**config.mk**
```make
export PLATFORM = asap7
export DESIGN_NAME = sq_carry_split_flat
export DESIGN_NICKNAME = d
export VERILOG_FILES = /design/src/rtl/msu_pkg.sv /design/src/rtl/sq_carry_split_if.sv /design/src/rtl/sq_carry_split.sv /design/src/flat_wrapper.sv
export SDC_FILE = /design/constraint.sdc
export NUM_CORES = 1
export LEC_CHECK = 0
export ABC_AREA = 1
export ABC_CLOCK_PERIOD_IN_PS = 340
export BUFFER_PORTS_ARGS = -buffer_cell BUFx2_ASAP7_75t_R
export CELL_PAD_IN_SITES_DETAIL_PLACEMENT = 1
export CELL_PAD_IN_SITES_GLOBAL_PLACEMENT = 1
export CORE_UTILIZATION = 46
export CORNER = TC
export DETAILED_ROUTE_END_ITERATION = 8
export GPL_ROUTABILITY_DRIVEN = 0
export GPL_TIMING_DRIVEN = 1
export PLACE_DENSITY = 0.94
export SLEW_MARGIN = 20
export SYNTH_ARGS = -nofsm -noshare
export SYNTH_HDL_FRONTEND = slang
export SYNTH_SLANG_ARGS = --single-unit
```
**constraint.sdc**
```tcl
# times in ps, capacitances in fF
create_clock -name clk_i -period 340 [get_ports clk_i]
set_input_delay 51 -clock clk_i [delete_from_list [all_inputs] [get_ports clk_i]]
set_output_delay 51 -clock clk_i [all_outputs]
set_load 0.5 [all_outputs]
```
**src/rtl/msu_pkg.sv**
```systemverilog
// msu_pkg: shared sizing constants for the squarer output path.
//   SqSumBits - width of one squarer column sum
//   WordBits  - width of one canonical output limb
//   SqNumCols - column sums per squarer frame
package msu_pkg;
  localparam int SqSumBits = 28;
  localparam int WordBits  = 16;
  localparam int SqNumCols = 8;
endpackage

```
**src/rtl/sq_carry_split_if.sv**
```systemverilog
// sq_carry_split_if: column-sum input stream and limb output stream.
//   sum_i/sum_valid_i/sum_ready_o               - column sum handshake
//   word_o/word_valid_o/word_last_o/word_ready_i - limb handshake
//   busy_o                                      - frame in progress
// Port suffixes are from the splitter's point of view (slave modport).
interface sq_carry_split_if #(
  parameter int SumBits  = msu_pkg::SqSumBits,
  parameter int WordBits = msu_pkg::WordBits
);
  logic [SumBits-1:0]  sum_i;
  logic                sum_valid_i;
  logic                sum_ready_o;
  logic [WordBits-1:0] word_o;
  logic                word_valid_o;
  logic                word_last_o;
  logic                word_ready_i;
  logic                busy_o;

  modport slave (
    input  sum_i, sum_valid_i, word_ready_i,
    output sum_ready_o, word_o, word_valid_o, word_last_o, busy_o
  );

  modport master (
    output sum_i, sum_valid_i, word_ready_i,
    input  sum_ready_o, word_o, word_valid_o, word_last_o, busy_o
  );
endinterface

```
**src/rtl/sq_carry_split.sv**
```systemverilog
// sq_carry_split: sequential carry-propagating splitter.
// Accepts NumCols column sums per frame (LS column first), adds the running
// carry, emits WordBits-wide limbs, then flushes the residual carry as
// FlushWords extra limbs (the last one flagged word_last_o).
//   clk_i - clock, rising edge
//   rst_i - asynchronous active-high reset
//   bus   - slave side of sq_carry_split_if (sum in, limb out, busy)
module sq_carry_split #(
  parameter int SumBits    = msu_pkg::SqSumBits,
  parameter int WordBits   = msu_pkg::WordBits,
  parameter int NumCols    = msu_pkg::SqNumCols,
  parameter int CarryBits  = SumBits - WordBits + 1,
  parameter int FlushWords = (CarryBits + WordBits - 1) / WordBits
) (
  input  logic             clk_i,
  input  logic             rst_i,
  sq_carry_split_if.slave  bus
);
  localparam int CcW    = (NumCols > 1) ? $clog2(NumCols) : 1;
  localparam int FcW    = (FlushWords > 1) ? $clog2(FlushWords) : 1;
  localparam int FlushW = FlushWords * WordBits;

  typedef enum logic {RUN, FLUSH} state_e;

  state_e               state_q, state_d;
  logic [CcW-1:0]       col_cnt_q, col_cnt_d;
  logic [FcW-1:0]       flush_cnt_q, flush_cnt_d;
  logic [CarryBits-1:0] carry_q, carry_d;
  logic [WordBits-1:0]  word_q, word_d;
  logic                 vld_q, vld_d;
  logic                 last_q, last_d;

  logic                 slot_free;
  logic [SumBits:0]     t;
  // Carry zero-extended to a whole number of limbs so flushing is a plain slice.
  logic [FlushW-1:0]    carry_w;

  assign slot_free = !vld_q || bus.word_ready_i;
  assign carry_w   = FlushW'(carry_q);
  assign t         = {1'b0, bus.sum_i} + (SumBits+1)'(carry_q);

  always_ff @(posedge clk_i or posedge rst_i) begin
    if (rst_i) begin
      state_q     <= RUN;
      col_cnt_q   <= '0;
      flush_cnt_q <= '0;
      carry_q     <= '0;
      word_q      <= '0;
      vld_q       <= 1'b0;
      last_q      <= 1'b0;
    end else begin
      state_q     <= state_d;
      col_cnt_q   <= col_cnt_d;
      flush_cnt_q <= flush_cnt_d;
      carry_q     <= carry_d;
      word_q      <= word_d;
      vld_q       <= vld_d;
      last_q      <= last_d;
    end
  end

  always_comb begin
    state_d     = state_q;
    col_cnt_d   = col_cnt_q;
    flush_cnt_d = flush_cnt_q;
    carry_d     = carry_q;
    word_d      = word_q;
    vld_d       = vld_q;
    last_d      = last_q;
    bus.sum_ready_o = 1'b0;

    unique case (state_q)
      RUN: begin
        bus.sum_ready_o = slot_free;
        if (slot_free) begin
          vld_d = 1'b0;  // slot drained with nothing new to load
          if (bus.sum_valid_i) begin
            word_d  = t[WordBits-1:0];
            last_d  = 1'b0;
            vld_d   = 1'b1;
            carry_d = CarryBits'(t >> WordBits);
            if (col_cnt_q == CcW'(NumCols - 1)) begin
              col_cnt_d = '0;
              state_d   = FLUSH;
            end else begin
              col_cnt_d = col_cnt_q + 1'b1;
            end
          end
        end
      end
      FLUSH: begin
        if (slot_free) begin
          word_d = carry_w[WordBits-1:0];
          vld_d  = 1'b1;
          if (flush_cnt_q == FcW'(FlushWords - 1)) begin
            // Final flush limb: frame closes, no carry leaks into the next one.
            last_d      = 1'b1;
            carry_d     = '0;
            flush_cnt_d = '0;
            state_d     = RUN;
          end else begin
            last_d      = 1'b0;
            carry_d     = CarryBits'(carry_w >> WordBits);
            flush_cnt_d = flush_cnt_q + 1'b1;
          end
        end
      end
      default: state_d = RUN;
    endcase
  end

  assign bus.word_o       = word_q;
  assign bus.word_valid_o = vld_q;
  assign bus.word_last_o  = last_q;
  assign bus.busy_o       = (col_cnt_q != '0) || (state_q == FLUSH) || vld_q;
endmodule

```
**src/flat_wrapper.sv**
```systemverilog
// flat-port wrapper written by rule: the top's interface ports become plain ports
module sq_carry_split_flat 
#(
  parameter int SumBits    = msu_pkg::SqSumBits,
  parameter int WordBits   = msu_pkg::WordBits,
  parameter int NumCols    = msu_pkg::SqNumCols,
  parameter int CarryBits  = SumBits - WordBits + 1,
  parameter int FlushWords = (CarryBits + WordBits - 1) / WordBits
)
  (clk_i, rst_i, bus_sum_i, bus_sum_valid_i, bus_word_ready_i, bus_sum_ready_o, bus_word_o, bus_word_valid_o, bus_word_last_o, bus_busy_o);
  sq_carry_split_if #(.SumBits(SumBits), .WordBits(WordBits)) bus_i ();
  input  logic clk_i;
  input  logic rst_i;
  input wire logic [$bits(bus_i.sum_i)-1:0] bus_sum_i;
  input wire logic [$bits(bus_i.sum_valid_i)-1:0] bus_sum_valid_i;
  input wire logic [$bits(bus_i.word_ready_i)-1:0] bus_word_ready_i;
  output wire logic [$bits(bus_i.sum_ready_o)-1:0] bus_sum_ready_o;
  output wire logic [$bits(bus_i.word_o)-1:0] bus_word_o;
  output wire logic [$bits(bus_i.word_valid_o)-1:0] bus_word_valid_o;
  output wire logic [$bits(bus_i.word_last_o)-1:0] bus_word_last_o;
  output wire logic [$bits(bus_i.busy_o)-1:0] bus_busy_o;
  assign bus_i.sum_i = bus_sum_i;
  assign bus_i.sum_valid_i = bus_sum_valid_i;
  assign bus_i.word_ready_i = bus_word_ready_i;
  assign bus_sum_ready_o = bus_i.sum_ready_o;
  assign bus_word_o = bus_i.word_o;
  assign bus_word_valid_o = bus_i.word_valid_o;
  assign bus_word_last_o = bus_i.word_last_o;
  assign bus_busy_o = bus_i.busy_o;
  sq_carry_split #(.SumBits(SumBits), .WordBits(WordBits), .NumCols(NumCols), .CarryBits(CarryBits), .FlushWords(FlushWords)) u_core (.clk_i(clk_i), .rst_i(rst_i), .bus(bus_i));
endmodule
```
==> reports/qor.txt, run 1 <==
fin nets: 544
sequential share of the synthesized area: 26.0%
CTS Root Cell: BUFx2
leakage: 38.2 nW
Ys Warns: 1
xor/xnor cell area share of the yosys netlist: 8.34%
post-synth top area share: 26.0%
Total Routed Length: 1110 um
Synth cell types: 35
Crit. End Element: register
via/cell ratio: 6.35
R2R Path End: u_core.carry_q[6]$_DFFE_PP0P_
Arrival @ worst endpoint: 363 ps
Final Util: 54.2%
Die H: 12.5 um
worst hold path type: in -> reg
Placeable Area: 107 um2
# IOs: 52
Total GRT Usage: 9.13%
ys flop type: DFFASRHQNx1
synthesized-area fraction occupied by adder cells: 0.400%
DP Wirelength: 929 um
Worst path max stage delay: 97 ps
flop2flop setup slack: 15 ps
Rows: 38
largest family of logic cells by synthesized area: simple AND/OR/NAND/NOR gates
vias: 3735
placed insts: 580
number of global-route vias before repair: 3709
Starting DRT DRC Count: 30
asr flop ratio synth: 100%
average wire per standard cell: 1.89 um
Total Power: 658 uW
count leader, synth: INVx1
CP Capture Point: u_core.carry_q[6]$_DFFE_PP0P_
CTS tree: done
Synth area leader: DFFASRHQNx1
R2R depth: 9
Tmin final: 325 ps
Worst Setup SP: u_core.carry_q[11]$_DFFE_PP0P_
TritonCTS Buffers: 5
clk_skew: 5.53 ps
CTS Buffer Depth: 2
Final Hold Viols: 0
CP Data Required Time: 378 ps
Yosys reg bits: 35
n_diodes: 0
DRC: 0
H-tree depth: 2
Hold Buf Count CTS: 0
Area Growth Syn to Fin: 14.0%
worst path cell trace: XOR2x2 -> NOR2x2 -> NAND2x2 -> NOR2x1 -> OAI21x1 -> NAND2x1 -> NAND2x1 -> AND2x2 -> OAI21x1
status: finished clean
top cells by area, synth: DFFASRHQNx1, OAI21x1, NAND2x1, NOR2x1, INVx1
pins over their slew limit: 0
largest net degree at the start of global routing: 36
Clock Latency Late Sink: 57 ps
die area: 157 um2
overflow left after global routing: 0
compound-cell area share of the yosys netlist: 26.9%
chip width: 12.5 um
Worst Tran Pin Value: 110 ps
Max stage delay cell, worst path: DFFASRHQNx1
share of layout cells above drive strength 1: 26.0%
post-synthesis simple-gate area fraction: 28.1%
count of input and output buffers: 51
Max IR drop VDD: 3.83 mV
Worst Path Max Fanout: 6
Post-Syn Area: 51.0 um2
first-pass GRT wire length: 1790 um
reg-to-reg startpoint: u_core.carry_q[11]$_DFFE_PP0P_
final setup fails: 0
startpoint types: register
Fmax: 3080 MHz
fin cells: 588
post-CTS setup buffers: 0
TritonRoute pass-1 iters: 2
critical setup path kind: reg -> reg
max-cap violation count: 0
Post-CTS Resized: 0
Setup TNS Final: 0 ps
initial core utilization: 47.5%
Tcrit/Tclk final: 95.5%
RSZ-0062 raised after global routing: no
Mapped Cells: 426
syn avg cell area: 0.120 um2
Commonest cells post-synth: INVx1, OAI21x1, NAND2x1, NOR2x1, DFFASRHQNx1
clk slew on worst S/H paths: 39 ps
headroom to the max-slew limit: 65.5%
clk sink count: 35
Routed Antenna Nets: 0
Hold Slack: 12.5 ps
pwr dens: 11300 nW/um2
[sequential cells by signal (all words and copies together), names as in the netlist]
name                     flops
u_core.bus.word_o           16
u_core.bus.word_last_o       1
u_core.col_cnt_q             3
u_core.carry_q              13
u_core.bus.word_valid_o      1
u_core.state_q               1
[cell type report]
type                    count  area, um2
flip-flops and latches     35       13.3
repair buffers             60       4.51
clock buffers               6      0.569
inverters                  76       3.38
clock inverters             2      0.175
multi-input cells         298       32.6
tie cells                  35       1.53
fillers                   825       49.3
well taps                  76       2.22
[how the worst min path moves through the flow]
stage	startpoint	endpoint	slack, ps	depth (start not counted)
floorplan	bus_sum_i[19]	u_core.carry_q[3]$_DFFE_PP0P_	54	2
detailed placement	u_core.bus.word_o[15]$_DFFE_PP0P_	u_core.bus.word_o[15]$_DFFE_PP0P_	58	1
CTS	bus_sum_i[19]	u_core.carry_q[3]$_DFFE_PP0P_	8	3
finish	bus_sum_valid_i	u_core.bus.word_valid_o$_DFFE_PP0P_	12	3
global placement	u_core.bus.word_o[7]$_DFFE_PP0P_	u_core.bus.word_o[7]$_DFFE_PP0P_	58	1
global route	bus_sum_i[19]	u_core.carry_q[3]$_DFFE_PP0P_	6	3
[cells in the final DEF (no fill, tap or decap), drive strengths merged]
cell,n
XOR2,13
AO21,18
AO32,2
AND4,1
DFFASRHQN,35
AND2,17
AOI22,2
OR4,1
INV,78
AND3,11
OAI22,8
AOI21,24
OA211,1
TIEHI,35
AOI211,1
OR3,1
OA21,7
AO22,2
NOR2,48
NOR3,3
OR2,6
XNOR2,13
OAI21,55
FA,1
AND5,1
NAND3,3
NAND2,59
BUF,66
[critical path, delay by kind of cell, from the launching register on]
kind             cells  cell delay (ps)
AO/OA/AOI/OAI        2               34
XOR/XNOR             1               49
flip-flops           1               97
AND/OR/NAND/NOR      6              124
[logic make-up after synthesis]
logic type | after synthesis
and+or+nand+nor | 151
xor gates and xnor gates | 26
buffers and inverters | 92
DFF | 35
adders and majority gates | 1
AOI/OAI and AO/OA | 120
other | 1
[report_power, final]
part | leakage, nW | internal (mW) | switching (mW)
combinational | 31.3 | 0.164 | 0.208
clock | 0.853 | 0.0304 | 0.0488
sequential | 6.02 | 0.169 | 0.0372
total | 38.2 | 0.363 | 0.295
[routing by layer]
metal	vias to the layer above	wire length, um	global-route usage [%]
M1	1471	-	-
M2	2067	399	19.4
M3	165	576	20.0
M4	32	95	2.14
M5	0	38	2.72
M6	0	0	0
M7	-	0	0
[through the flow]
| stage | area (um2) | setup slack (ps) |
|---|---|---|
| floorplan | 52.5 | 38.2 |
| global placement | 57.5 | 27.1 |
| detailed placement | 57.5 | 12.2 |
| CTS | 58.2 | 16.2 |
| global route | 58.2 | 5.87 |
| finish | 58.2 | 15.1 |
(Power assumes the default switching activity.)
==> inputs of run 2 (changes only) <==
--- a/config.mk
+++ b/config.mk
@@ -15,6 +15,7 @@
 export DETAILED_ROUTE_END_ITERATION = 8
 export GPL_ROUTABILITY_DRIVEN = 0
 export GPL_TIMING_DRIVEN = 1
+export HOLD_SLACK_MARGIN = 15.0
 export PLACE_DENSITY = 0.94
 export SLEW_MARGIN = 20
 export SYNTH_ARGS = -nofsm -noshare
==> reports/qor.txt, run 2 (same netlist as run 1, synthesis figures left out) <==
status: finished clean
M2 WL: 428 um
first-pass GRT wire length: 1970 um
CTS Buffer Depth: 2
Area Growth Syn to Fin: 14.9%
most common cell after layout, fill and taps aside: INVx1
fillers: 827
Routed Antenna Nets: 0
Worst Tran Pin Value: 109 ps
Total Routed Length: 1230 um
Tcrit/Tclk final: 96.9%
RSZ-0062 raised after global routing: no
Max IR drop VDD: 4.14 mV
headroom to the max-slew limit: 65.9%
Placeable Area: 107 um2
# IOs: 52
fin area: 58.6 um2
TritonCTS Buffers: 5
post-CTS setup buffers: 0
Total GRT Usage: 10.1%
H-tree depth: 2
Clock Latency Late Sink: 58 ps
fin nets: 550
final setup fails: 0
DRC: 0
Setup TNS Final: 0 ps
CTS Root Cell: BUFx2
average wire per standard cell: 2.07 um
Starting DRT DRC Count: 63
CTS tree: done
pins over their slew limit: 0
placed cell area: 57.5 um2
Hold Slack: 19.1 ps
Tmin final: 329 ps
pwr dens: 11300 nW/um2
WL M4: 111 um
fin cells: 594
number of global-route vias before repair: 3845
initial core utilization: 47.5%
clk_skew: 5.18 ps
chip width: 12.5 um
Total Power: 665 uW
count of input and output buffers: 51
Die H: 12.5 um
worst hold path type: in -> reg
CP Data Required Time: 379 ps
Crit. End Element: register
startpoint types: register
critical setup path kind: reg -> reg
die area: 157 um2
Worst Path Max Fanout: 5
via/cell ratio: 6.54
DR WL M3: 643 um
TritonRoute pass-1 iters: 2
clk sink count: 35
largest net degree at the start of global routing: 36
placed insts: 580
n_diodes: 0
max reg flops: 16
vias: 3884
Arrival @ worst endpoint: 369 ps
clk slew on worst S/H paths: 40 ps
most frequent cells in the layout: INVx1, BUFx2, OAI21x1, NAND2x1, NOR2x1
Post-CTS Resized: 0
DP Wirelength: 929 um
Final Hold Viols: 0
Fmax: 3040 MHz
Rows: 38
overflow left after global routing: 0
share of layout cells above drive strength 1: 26.8%
max-cap violation count: 0
leakage: 38.6 nW
==> run 2: path summary, 6_finish.rpt <==
path / start / depth (start not counted) / end / slack (ps)
setup / recovery: u_core.carry_q[1]$_DFFE_PP0P_ / 8 / u_core.carry_q[6]$_DFFE_PP0P_ / 11
hold / removal: bus_sum_i[23] / 3 / u_core.carry_q[7]$_DFFE_PP0P_ / 19
setup reg to reg: u_core.carry_q[1]$_DFFE_PP0P_ / 8 / u_core.carry_q[6]$_DFFE_PP0P_ / 11
hold reg to reg: u_core.bus.word_o[8]$_DFFE_PP0P_ / 1 / u_core.bus.word_o[8]$_DFFE_PP0P_ / 55
max in group asynchronous: rst_i / 3 / u_core.state_q$_DFF_PP0_ / 285
min in group asynchronous: rst_i / 3 / u_core.bus.word_o[0]$_DFFE_PP0P_ / 23
==> run 2: final cells by class <==
type	count	area (um2)	share of cell area [%]
clock inverters	2	0.175	0.298
multi-input cells	298	32.6	55.5
inverters	76	3.38	5.77
repair buffers	66	4.94	8.43
clock buffers	6	0.569	0.970
tie cells	35	1.53	2.61
well taps	76	2.22	3.78
flip-flops and latches	35	13.3	22.6
==> run 2: critical path: stages, from the launching register on <==
cell and delay [ps]:
DFFASRHQNx1 77, INVx1 25, FAx1 53, NOR3x1 40, OAI21x1 31, NAND2x1 30, NAND2x1 24, OAI21x1 14
OAI21x1 15
==> run 2: report_power, final <==
part,total [mW],internal (mW),switching [mW]
combinational,0.378,0.165,0.212
clock,0.0806,0.0304,0.0502
sequential,0.207,0.169,0.0384
total,0.665,0.364,0.301
==> run 2: repair_timing <==
item | in CTS | in global routing
hold endpoints to repair | 5 | 0
endpoints found under the setup margin | 0 | 0
hold buffers | 6 | 0
==> run 2: routing by layer <==
layer  GRT usage (%)  share of wire (%)
M3              22.5                 52
M5              2.91                3.5
M6                 0                  0
M7                 0                  0
M2              21.5                 35
M4              2.24                9.0
==> run 2: metrics by stage <==
step	utilization (%)	setup slack, ps
finish	54.6	10.6
global route	54.6	1.34
CTS	54.6	16.2
detailed placement	53.5	12.2
global placement	53.5	27.1
floorplan	-	38.2
==> inputs of run 3 (changes only) <==
--- a/config.mk
+++ b/config.mk
@@ -17,6 +17,7 @@
 export GPL_TIMING_DRIVEN = 1
 export HOLD_SLACK_MARGIN = 15.0
 export PLACE_DENSITY = 0.94
+export SETUP_SLACK_MARGIN = 20.0
 export SLEW_MARGIN = 20
 export SYNTH_ARGS = -nofsm -noshare
 export SYNTH_HDL_FRONTEND = slang
==> reports/qor.txt, run 3 (same netlist as run 1, synthesis figures left out) <==
Worst Setup SP: u_core.carry_q[11]$_DFFE_PP0P_
initial core utilization: 47.5%
reg-to-reg startpoint: u_core.carry_q[11]$_DFFE_PP0P_
Tcrit/Tclk final: 93.9%
CTS Buffer Depth: 2
Worst Path Max Fanout: 5
most common cell after layout, fill and taps aside: INVx1
M2 WL: 439 um
DRC: 0
R2R depth: 9
fin nets: 571
H-tree depth: 2
Arrival @ worst endpoint: 360 ps
first-pass GRT wire length: 1900 um
CP Data Required Time: 381 ps
headroom to the max-slew limit: 63.5%
flop2flop setup slack: 21 ps
Area Growth Syn to Fin: 18.9%
pins over their slew limit: 0
Max IR drop VDD: 4.08 mV
CTS tree: done
count of input and output buffers: 51
Placeable Area: 107 um2
pwr dens: 11400 nW/um2
startpoint types: register
# IOs: 52
R2R Path End: u_core.carry_q[6]$_DFFE_PP0P_
vias: 4110
Clock Latency Late Sink: 59 ps
pre-CTS WS: 12.2 ps
Fmax: 3130 MHz
clk_skew: 5.47 ps
share of layout cells above drive strength 1: 29.7%
setup ws final: 20.9 ps
Max stage delay cell, worst path: DFFASRHQNx1
Setup TNS Final: 0 ps
largest net degree at the start of global routing: 36
Multi-input gate area: 32.6 um2
most frequent CP cell: OAI21x1
TritonCTS Buffers: 5
Worst Tran Pin Value: 117 ps
die area: 157 um2
Starting DRT DRC Count: 53
final setup fails: 0
average wire per standard cell: 2.10 um
status: finished clean
max-cap violation count: 0
Total GRT Usage: 9.76%
via/cell ratio: 6.68
n_diodes: 0
Crit. End Element: register
Worst path max stage delay: 88 ps
WL M4: 117 um
clk sink count: 35
worst path cell trace: BUFx6f -> NOR2x1 -> OAI21x1 -> OAI21x1 -> AOI21x1 -> NAND2x1 -> NAND2x1 -> AND2x2 -> OAI21x1
RSZ-0062 raised after global routing: yes
max reg flops: 16
Total Power: 694 uW
fillers: 828
number of global-route vias before repair: 3808
Register Area: 13.3 um2
DP Wirelength: 929 um
most frequent cells in the layout: INVx1, BUFx2, OAI21x1, NAND2x1, NOR2x1
Tmin final: 319 ps
DR WL M3: 688 um
overflow left after global routing: 0
worst hold path type: in -> reg
Post-CTS Resized: 0
Rows: 38
clk slew on worst S/H paths: 39 ps
CP Capture Point: u_core.carry_q[6]$_DFFE_PP0P_
Die H: 12.5 um
critical setup path kind: reg -> reg
leakage: 41.4 nW
Final Hold Viols: 0
CTS Root Cell: BUFx2
Total Routed Length: 1290 um
Routed Antenna Nets: 0
TritonRoute pass-1 iters: 2
chip width: 12.5 um
run 3: changes by cell type in the layout (fill, tap and decap cells not counted):
cell / change
BUFx3: +15
BUFx2: +2
BUFx6f: +4
run 3: worst min-delay path by stage:
stage | startpoint | endpoint | cells past startpoint
3_5_place_dp | u_core.bus.word_o[15]$_DFFE_PP0P_ | u_core.bus.word_o[15]$_DFFE_PP0P_ | 1
6_report | bus_sum_i[20] | u_core.carry_q[4]$_DFFE_PP0P_ | 3
2_1_floorplan | bus_sum_i[19] | u_core.carry_q[3]$_DFFE_PP0P_ | 2
5_1_grt | bus_sum_i[20] | u_core.carry_q[4]$_DFFE_PP0P_ | 3
4_1_cts | bus_sum_i[18] | u_core.carry_q[2]$_DFFE_PP0P_ | 3
3_3_place_gp | u_core.bus.word_o[7]$_DFFE_PP0P_ | u_core.bus.word_o[7]$_DFFE_PP0P_ | 1
run 3: where the power goes:
group	switching [mW]	internal (mW)
Clock	0.0505	0.0303
Combinational	0.226	0.186
Sequential	0.0321	0.169
Total	0.309	0.385
run 3: per-stage QoR:
step | hold WS [ps] | util (%) | std cells | area (um2)
after floorplan | 54.1 | - | 460 | 52.5
after global placement | 57.9 | 53.5 | 580 | 57.5
after detailed placement | 58.0 | 53.5 | 580 | 57.5
after CTS | 15.7 | 55.0 | 599 | 59.1
after global routing | 14.3 | 56.5 | 615 | 60.7
final | 18.1 | 56.5 | 615 | 60.7
run 3: critical path: cells and delay by family (launching register included):
family	cells	cell delay, ps
buffers and inverters	1	30
and+or+nand+nor	4	102
DFF	1	88
AOI/OAI and AO/OA	4	79
run 3: area by class of cell:
class                      count  share of cell area [%]
multi-input combinational    298                    53.7
inverter                      76                    5.57
sequential                    35                    21.9
clock inverter                 2                   0.288
tie                           35                    2.52
clock buffer                   6                   0.937
tap                           76                    3.65
timing repair buffer          87                    11.5
run 3: what timing repair did:
item	4_1_cts	5_1_grt
pin swaps	1	1
endpoints found under the setup margin	1	7
hold buffers	6	2
hold endpoints to repair	5	2
setup buffers	5	14
run 3: routing by layer:
metal  up-vias  share of wire [%]  track usage, %
M5           0                3.4            2.58
M1        1523                  -               -
M4          42                9.1            2.16
M3         258                 53            21.8
M6           0                  0               0
M7           -                  0               0
M2        2287                 34            20.6
